===== src/rtl/spi_master.sv =====
// Mode-0 SPI master: one W-bit full-duplex transfer per accepted start pulse.
// Optional macro SPI_MASTER_LSB_FIRST_EN shifts LSB first; default is MSB first.
module spi_master #(
    parameter int W       = 8,
    parameter int CLK_DIV = 2
) (
    input  logic         clk,
    input  logic         rst,
    input  logic         start,
    input  logic [W-1:0] tx_data,
    output logic         busy,
    output logic         done,
    output logic [W-1:0] rx_data,
    output logic         sclk,
    output logic         cs_n,
    output logic         mosi,
    input  logic         miso
);

    localparam int DIV_W = $clog2(CLK_DIV) + 1;
    localparam int BIT_W = $clog2(W) + 1;
    localparam logic [DIV_W-1:0] DIV_LAST = DIV_W'(CLK_DIV - 1);
    localparam logic [BIT_W-1:0] BIT_LAST = BIT_W'(W - 1);

    typedef enum logic [1:0] {
        IDLE,
        SETUP,
        XFER,
        HOLD
    } state_t;

    state_t           state_q, state_d;
    logic [DIV_W-1:0] div_q, div_d;
    logic [BIT_W-1:0] bit_q, bit_d;
    logic [W-1:0]     tx_q, tx_d;
    logic [W-1:0]     rx_shift_q, rx_shift_d;
    logic [W-1:0]     rx_data_q, rx_data_d;
    logic             sclk_q, sclk_d;
    logic             cs_n_q, cs_n_d;
    logic             busy_q, busy_d;
    logic             done_q, done_d;

    logic div_wrap;
    logic last_bit;
    logic accept;
    logic rise_edge;
    logic fall_edge;
    logic finish;

    // Phase events: the SETUP exit edge doubles as the first sclk rising edge.
    assign div_wrap  = (div_q == DIV_LAST);
    assign last_bit  = (bit_q == BIT_LAST);
    assign accept    = (state_q == IDLE) && start;
    assign rise_edge = div_wrap && ((state_q == SETUP) ||
                                    ((state_q == XFER) && !sclk_q && !last_bit));
    assign fall_edge = div_wrap && (state_q == XFER) && sclk_q;
    assign finish    = div_wrap && (state_q == HOLD);

    always_ff @(posedge clk or posedge rst) begin
        if (rst) begin
            state_q    <= IDLE;
            div_q      <= '0;
            bit_q      <= '0;
            tx_q       <= '0;
            rx_shift_q <= '0;
            rx_data_q  <= '0;
            sclk_q     <= 1'b0;
            cs_n_q     <= 1'b1;
            busy_q     <= 1'b0;
            done_q     <= 1'b0;
        end else begin
            state_q    <= state_d;
            div_q      <= div_d;
            bit_q      <= bit_d;
            tx_q       <= tx_d;
            rx_shift_q <= rx_shift_d;
            rx_data_q  <= rx_data_d;
            sclk_q     <= sclk_d;
            cs_n_q     <= cs_n_d;
            busy_q     <= busy_d;
            done_q     <= done_d;
        end
    end

    always_comb begin
        state_d = state_q;
        case (state_q)
            IDLE:    if (start) state_d = SETUP;
            SETUP:   if (div_wrap) state_d = XFER;
            XFER:    if (div_wrap && !sclk_q && last_bit) state_d = HOLD;
            HOLD:    if (div_wrap) state_d = IDLE;
            default: state_d = IDLE;
        endcase
    end

    always_comb begin
        div_d      = div_q;
        bit_d      = bit_q;
        tx_d       = tx_q;
        rx_shift_d = rx_shift_q;
        rx_data_d  = rx_data_q;
        sclk_d     = sclk_q;
        cs_n_d     = cs_n_q;
        busy_d     = busy_q;
        done_d     = finish;

        if ((state_q == IDLE) || (state_d != state_q) || div_wrap) begin
            div_d = '0;
        end else begin
            div_d = div_q + 1'b1;
        end

        if ((state_q == SETUP) && (state_d == XFER)) begin
            bit_d = '0;
        end else if (rise_edge) begin
            bit_d = bit_q + 1'b1;
        end

        if (rise_edge) begin
            sclk_d = 1'b1;
`ifdef SPI_MASTER_LSB_FIRST_EN
            rx_shift_d = {miso, rx_shift_q[W-1:1]};
`else
            rx_shift_d = {rx_shift_q[W-2:0], miso};
`endif
        end else if (fall_edge) begin
            sclk_d = 1'b0;
        end

        // The final falling edge leaves the last bit on mosi through HOLD.
        if (accept) begin
            tx_d = tx_data;
        end else if (fall_edge && !last_bit) begin
`ifdef SPI_MASTER_LSB_FIRST_EN
            tx_d = {1'b0, tx_q[W-1:1]};
`else
            tx_d = {tx_q[W-2:0], 1'b0};
`endif
        end else if (finish) begin
            tx_d = '0;
        end

        if (accept) begin
            cs_n_d = 1'b0;
            busy_d = 1'b1;
        end else if (finish) begin
            cs_n_d    = 1'b1;
            busy_d    = 1'b0;
            rx_data_d = rx_shift_q;
        end
    end

    assign busy    = busy_q;
    assign done    = done_q;
    assign rx_data = rx_data_q;
    assign sclk    = sclk_q;
    assign cs_n    = cs_n_q;
`ifdef SPI_MASTER_LSB_FIRST_EN
    assign mosi    = tx_q[0];
`else
    assign mosi    = tx_q[W-1];
`endif

endmodule


===== config.mk =====
export PLATFORM = asap7
export DESIGN_NAME = spi_master
export DESIGN_NICKNAME = d
export VERILOG_FILES = /design/src/rtl/spi_master.sv
export SDC_FILE = /design/constraint.sdc
export NUM_CORES = 1
export LEC_CHECK = 0
export BUFFER_PORTS_ARGS = -buffer_cell BUFx2_ASAP7_75t_R
export CORE_MARGIN = 2.5
export CORE_UTILIZATION = 45
export CORNER = TC
export CTS_CLUSTER_DIAMETER = 40
export DETAILED_ROUTE_END_ITERATION = 8
export PLACE_DENSITY = 0.69
export SLEW_MARGIN = 10
export SYNTH_ARGS = -nofsm -noshare
export SYNTH_HDL_FRONTEND = slang
export SYNTH_SLANG_ARGS = --single-unit

===== constraint.sdc =====
# times in ps, capacitances in fF
create_clock -name clk -period 503 [get_ports clk]
set_clock_uncertainty 10 [all_clocks]
set_input_delay 75.45 -clock clk [delete_from_list [all_inputs] [get_ports clk]]
set_output_delay 75.45 -clock clk [all_outputs]
set_load 5 [all_outputs]

# Word level (Yosys, flattened, before mapping)

Cells that the tools add are included.

Word-level logic and storage cells: 59
Bits in registers: 36
Bits of input ports: 12
Memory bits (read-only): 0
Memories kept: 0
Bits in writable memories: 0
Latch bits: 0
Output and inout bits: 13

$add $sub $neg: 2
Div/mod/pow operators: 0
Equal/unequal tests: 7
Reduce and logical (&&, ||, !) cells: 22
Multipliers: 0
Magnitude comparators: 0
Shift-type cells: 0
Muxes and demuxes: 17
Bitwise operators: 1

Operator list:

| cell                                                            | number |
|---|---|
| 8-bit 2-to-1 mux                                                | 3 |
| 1-bit logical AND                                               | 11 |
| 2-bit 2-to-1 mux                                                | 5 |
| 4-bit 2-to-1 mux                                                | 2 |
| 2-bit case mux with 4 select lines                              | 1 |
| 2-bit == test, second input constant                            | 3 |
| 1-bit 2-to-1 mux                                                | 6 |
| 2-bit nonzero test                                              | 3 |
| 4-bit by 1-bit adder with 4-bit output, second input constant   | 1 |
| 2-bit by 1-bit == test with 1-bit output, second input constant | 2 |
| 4-bit by 3-bit == test with 1-bit output, second input constant | 1 |
| 1-bit logical OR                                                | 3 |
| 3-bit nonzero test                                              | 1 |
| 2-bit by 1-bit adder with 2-bit output, second input constant   | 1 |
| 1-bit logical NOT                                               | 2 |
| 2-bit logical NOT                                               | 1 |
| 2-bit inequality test                                           | 1 |
| 2-bit AND reduction                                             | 1 |
| 1-bit NOT                                                       | 1 |

# Depth between registers and ports, before layout

Depth in word-level cells: 9
Gate-level depth with buffers: 7
Depth with buffers taken out: 6

# Worst setup path after synthesis

OpenSTA, ideal clock, no wires.

Path type: register to register
Start: register state_q[1]
End: register rx_shift_q[1]
Arrival: 223.8 ps
Cell stages (with the launch flop): 6
Setup slack: 240.8 ps
Period minus slack after synthesis: 262.2 ps
Required time: 464.6 ps
Cells stage by stage: DFFASRHQNx1 INVx1 OR4x1 BUFx2 OA211x2 AOI21x1

Cells in the longest elaborated chain, start to end: 5
Elaborated cells between the ends (all ways): 6
Classes of those cells: eq/ne: 2; reduce/logical: 4

Ends and longest elaborated chain:

| item                           | line | RTL |
|---|---|---|
| start, declared                | 32   | `state_t state_q, state_d;` |
| start signal, assigned         | 72   | `state_q <= state_d;` |
| 2-bit == test                  | 55   | `((state_q == XFER) && !sclk_q && !last_bit));` |
| 1-bit logical AND (2 in a row) | 55   |  |
| 1-bit logical OR (*)           | 54   | `assign rise_edge = div_wrap && ((state_q == SETUP) \|\|` |
| 1-bit logical AND (*)          | 54   |  |
| end signal, assigned           | 76   | `rx_shift_q <= rx_shift_d;` |
| end, declared                  | 36   | `logic [W-1:0] rx_shift_q, rx_shift_d;` |

Mark *: on every way between the ends. The rest lies on a longest branch, timed or not.
A chain may end at the register's enable or synchronous reset.

# Final worst setup path

Start: register sclk_q, in the netlist sclk
End: register sclk_q, in the netlist sclk

Cells in the longest elaborated chain, start to end: 6
Elaborated cells between the ends (all ways): 8
Classes of those cells: mux: 1; reduce/logical: 7

Ends and longest elaborated chain:

| item                                                          | line | RTL |
|---|---|---|
| start, declared                                               | 38   | `logic sclk_q, sclk_d;` |
| start signal, assigned                                        | 78   | `sclk_q <= sclk_d;` |
| 1-bit logical NOT                                             | 55   |  |
| 1-bit logical AND (2 in a row)                                | 55   |  |
| 1-bit logical OR                                              | 54   |  |
| 1-bit logical AND                                             | 54   |  |
| 1-bit 2-to-1 mux / 2-bit nonzero test (equally long branches) | --   |  |

Parallel ways exist; a longest one is shown, timed or not.

==> impl_metrics.ini <==
[setup_path]
critical_path.endpoint_type = register
cp.arrival_ps = 366
cp.required_ps = 533
cp_cell_sequence = INVx2, OR5x1, OAI21x1, OR2x2
critPathLaunchType = register
slowest_stage = DFFASRHQNx1
path_class = reg -> reg
cp_max_fo = 13
slowest_delay_ps = 111
r2r_cells = 4

[final_layout]
drive_above_1_share = 0.2682
seq_area_um2 = 13.65
multi_input_area_um2 = 9.812
fill_cells = 295
diodes = 0
fin_nets = 231
syn2layout_area_growth_pct = 19.92
final_core_util = 0.5607

[clock_network]
ctsHoldBuffers = 0
postCtsSetupRepairBufs = 0
cts_resized = 0
clkSlewWorstSetupHoldPaths_ps = 33
cts_tree = done
cts.sinks = 36
htree_levels = 2
max-clock-path-buffers = 2
numCtsBuffers = 5
root_buffer = BUFx2
clk_latency_ps = 52

[timing]
setup_viol = 0
period_minus_slack_ps = 336.3
slew_violations = 0
hold_viol_final = 0
holdWs_ps = 28.47
post-route-period-util = 0.6686
tightest_slew_ps = 163.8
rsz0062_at_grt = no
fmax_mhz = 2974
relSlewSlack = 0.4880
setup_tns_ps = 0

[placed_design]
place_congestion = 0.4941
hpwl_um = 313.3
port_buffers = 24

[yosys]
ys_seq_area_frac = 0.5373
netlist_area_um2 = 25.40
synth_warnings = 1
avgSynthCellArea_um2 = 0.1578
syn_inst = 161
synth_cell_types = 28
ys_seq_elements = 36

[hold_path]
hold_depth = 2
hp-class = in -> reg

[drt]
viasPerCell = 6.142
vias = 1683
firstDrtPassIters = 3
drtIter0Drc = 24
drt_drc_violations_left = 0
routed_wl_um = 421
antenna_left = 0
wl_per_cell_um = 1.536

[pwr]
p_leak_uw = 0.01842
power_per_cell_area_nw_per_um2 = 12930
ir_drop_mv = 2.620

[grt]
grt_pass1_vias = 1465
grtUsageTotal = 0.03467
grt_pass1_wl_um = 695
grt_max_degree = 25
gr-total-overflow = 0

[floorplan]
dieArea_um2 = 156.6
ios = 25
rows = 27
fp.coreArea_um2 = 54.33
initial_utilization = 0.4675
die_height_um = 12.51
die_w_um = 12.51

[status]
outcome = completed

[flow_run]
maxCapViolCount = 0
-- synth_stat cells --
cell type     n  area, µm²
DFFASRHQNx1  36      13.65
INVx1        20     0.8748
AO21x1       10     0.8748
NAND2x1      10     0.8748
NOR2x1       10     0.8748
OA211x2      10      1.166
OA21x2        9     0.9185
AO32x1        8     0.9331
AOI21x1       7     0.8165
NOR3x1        7      1.123
BUFx2         5     0.3645
AND3x1        4     0.3499
OR4x1         4     0.4082
OAI21x1       3     0.3499
BUFx3         2     0.1750
BUFx6f        2     0.2916
INVx2         2     0.1166
OR5x1         2     0.2333
AND2x2        1    0.08748
AND3x2        1     0.1021
AND4x1        1     0.1021
AND5x1        1     0.1166
AO221x1       1     0.1458
INVx3         1    0.07290
OR2x2         1    0.08748
OR3x1         1    0.08748
TIEHIx1       1    0.04374
XNOR2x2       1     0.1604
-- cells by family (layout without fill, tap and decap cells) --
| kind of cell | count (synthesis) | count (layout) | synth area share |
|---|---|---|---|
| buffers and inverters | 32 | 56 | 0.07463 |
| XOR/XNOR | 1 | 1 | 0.006315 |
| other | 1 | 36 | 0.001722 |
| AO/OA/AOI/OAI | 48 | 48 | 0.2049 |
| flip-flops | 36 | 36 | 0.5373 |
| AND/OR/NAND/NOR | 43 | 43 | 0.1751 |
-- sequential cells by signal (all words and copies together) (netlist names), 2 cells and up --
register	flops
bit_q	4
div_q	2
rx_data	8
rx_shift_q	8
state_q	2
tx_q	8
-- layout by cell type, fill, tap and decap left out, drive strengths merged --
cell type	synthesis	final
OAI21	3	3
AO21	10	10
INV	23	23
AO221	1	1
AO32	8	8
OR5	2	2
AND3	5	5
AOI21	7	7
BUF	9	33
OR2	1	1
OR3	1	1
AND2	1	1
TIEHI	1	36
AND5	1	1
DFFASRHQN	36	36
OA21	9	9
NOR3	7	7
OR4	4	4
AND4	1	1
NAND2	10	10
XNOR2	1	1
NOR2	10	10
OA211	10	10
-- final cells by class --
class                   count  area share
tie cells                  36     0.05170
well taps                  54     0.05170
multi-input cells          92      0.3222
repair buffers             25     0.06032
clock buffers               8     0.03112
flip-flops and latches     36      0.4481
inverters                  23     0.03494
-- where the power goes --
group          switching, µW  internal (µW)
Combinational           91.7           73.3
Clock                   27.9           33.3
Sequential              35.4            132
Total                    155            239
-- worst max-delay path, delay by kind of cell (launching register included) --
family | cells | cell delay [ps]
flip-flops | 1 | 111
buffers and inverters | 1 | 17
AO/OA/AOI/OAI | 1 | 64
AND/OR/NAND/NOR | 2 | 120
-- per-layer routing --
layer / track usage / routed length [µm] / up-vias
M7: 0 / 0 / -
M6: 0 / 0 / 0
M5: 0.01218 / 21 / 0
M4: 0.01737 / 45 / 19
M3: 0.06165 / 192 / 100
M2: 0.07909 / 163 / 927
M1: - / - / 637
-- per-stage QoR --
stage | power (µW) | area [µm²] | instances | setup WS, ps
after detailed placement | 337.3 | 29.51 | 266 | 169.4
after global routing | 410.6 | 30.46 | 274 | 154.0
after CTS | 396.7 | 30.46 | 274 | 166.6
final | 393.9 | 30.46 | 274 | 166.7
after global placement | 335.9 | 29.51 | 266 | 172.2
after floorplan | 314.3 | 26.93 | 196 | 240.8
-- path summary, 6_finish.rpt --
| kind | from | end | slack, ps |
|---|---|---|---|
| worst max-delay path | sclk | sclk | 167 |
| worst min-delay path | tx_data[0] | tx_q[0] | 28 |
| worst max register to register | sclk | sclk | 167 |
| worst min register to register | cs_n | cs_n | 47 |
| max in group asynchronous | rst | bit_q[2] | 357 |
| min in group asynchronous | rst | tx_q[6] | 31 |
(Power assumes the default switching activity.)
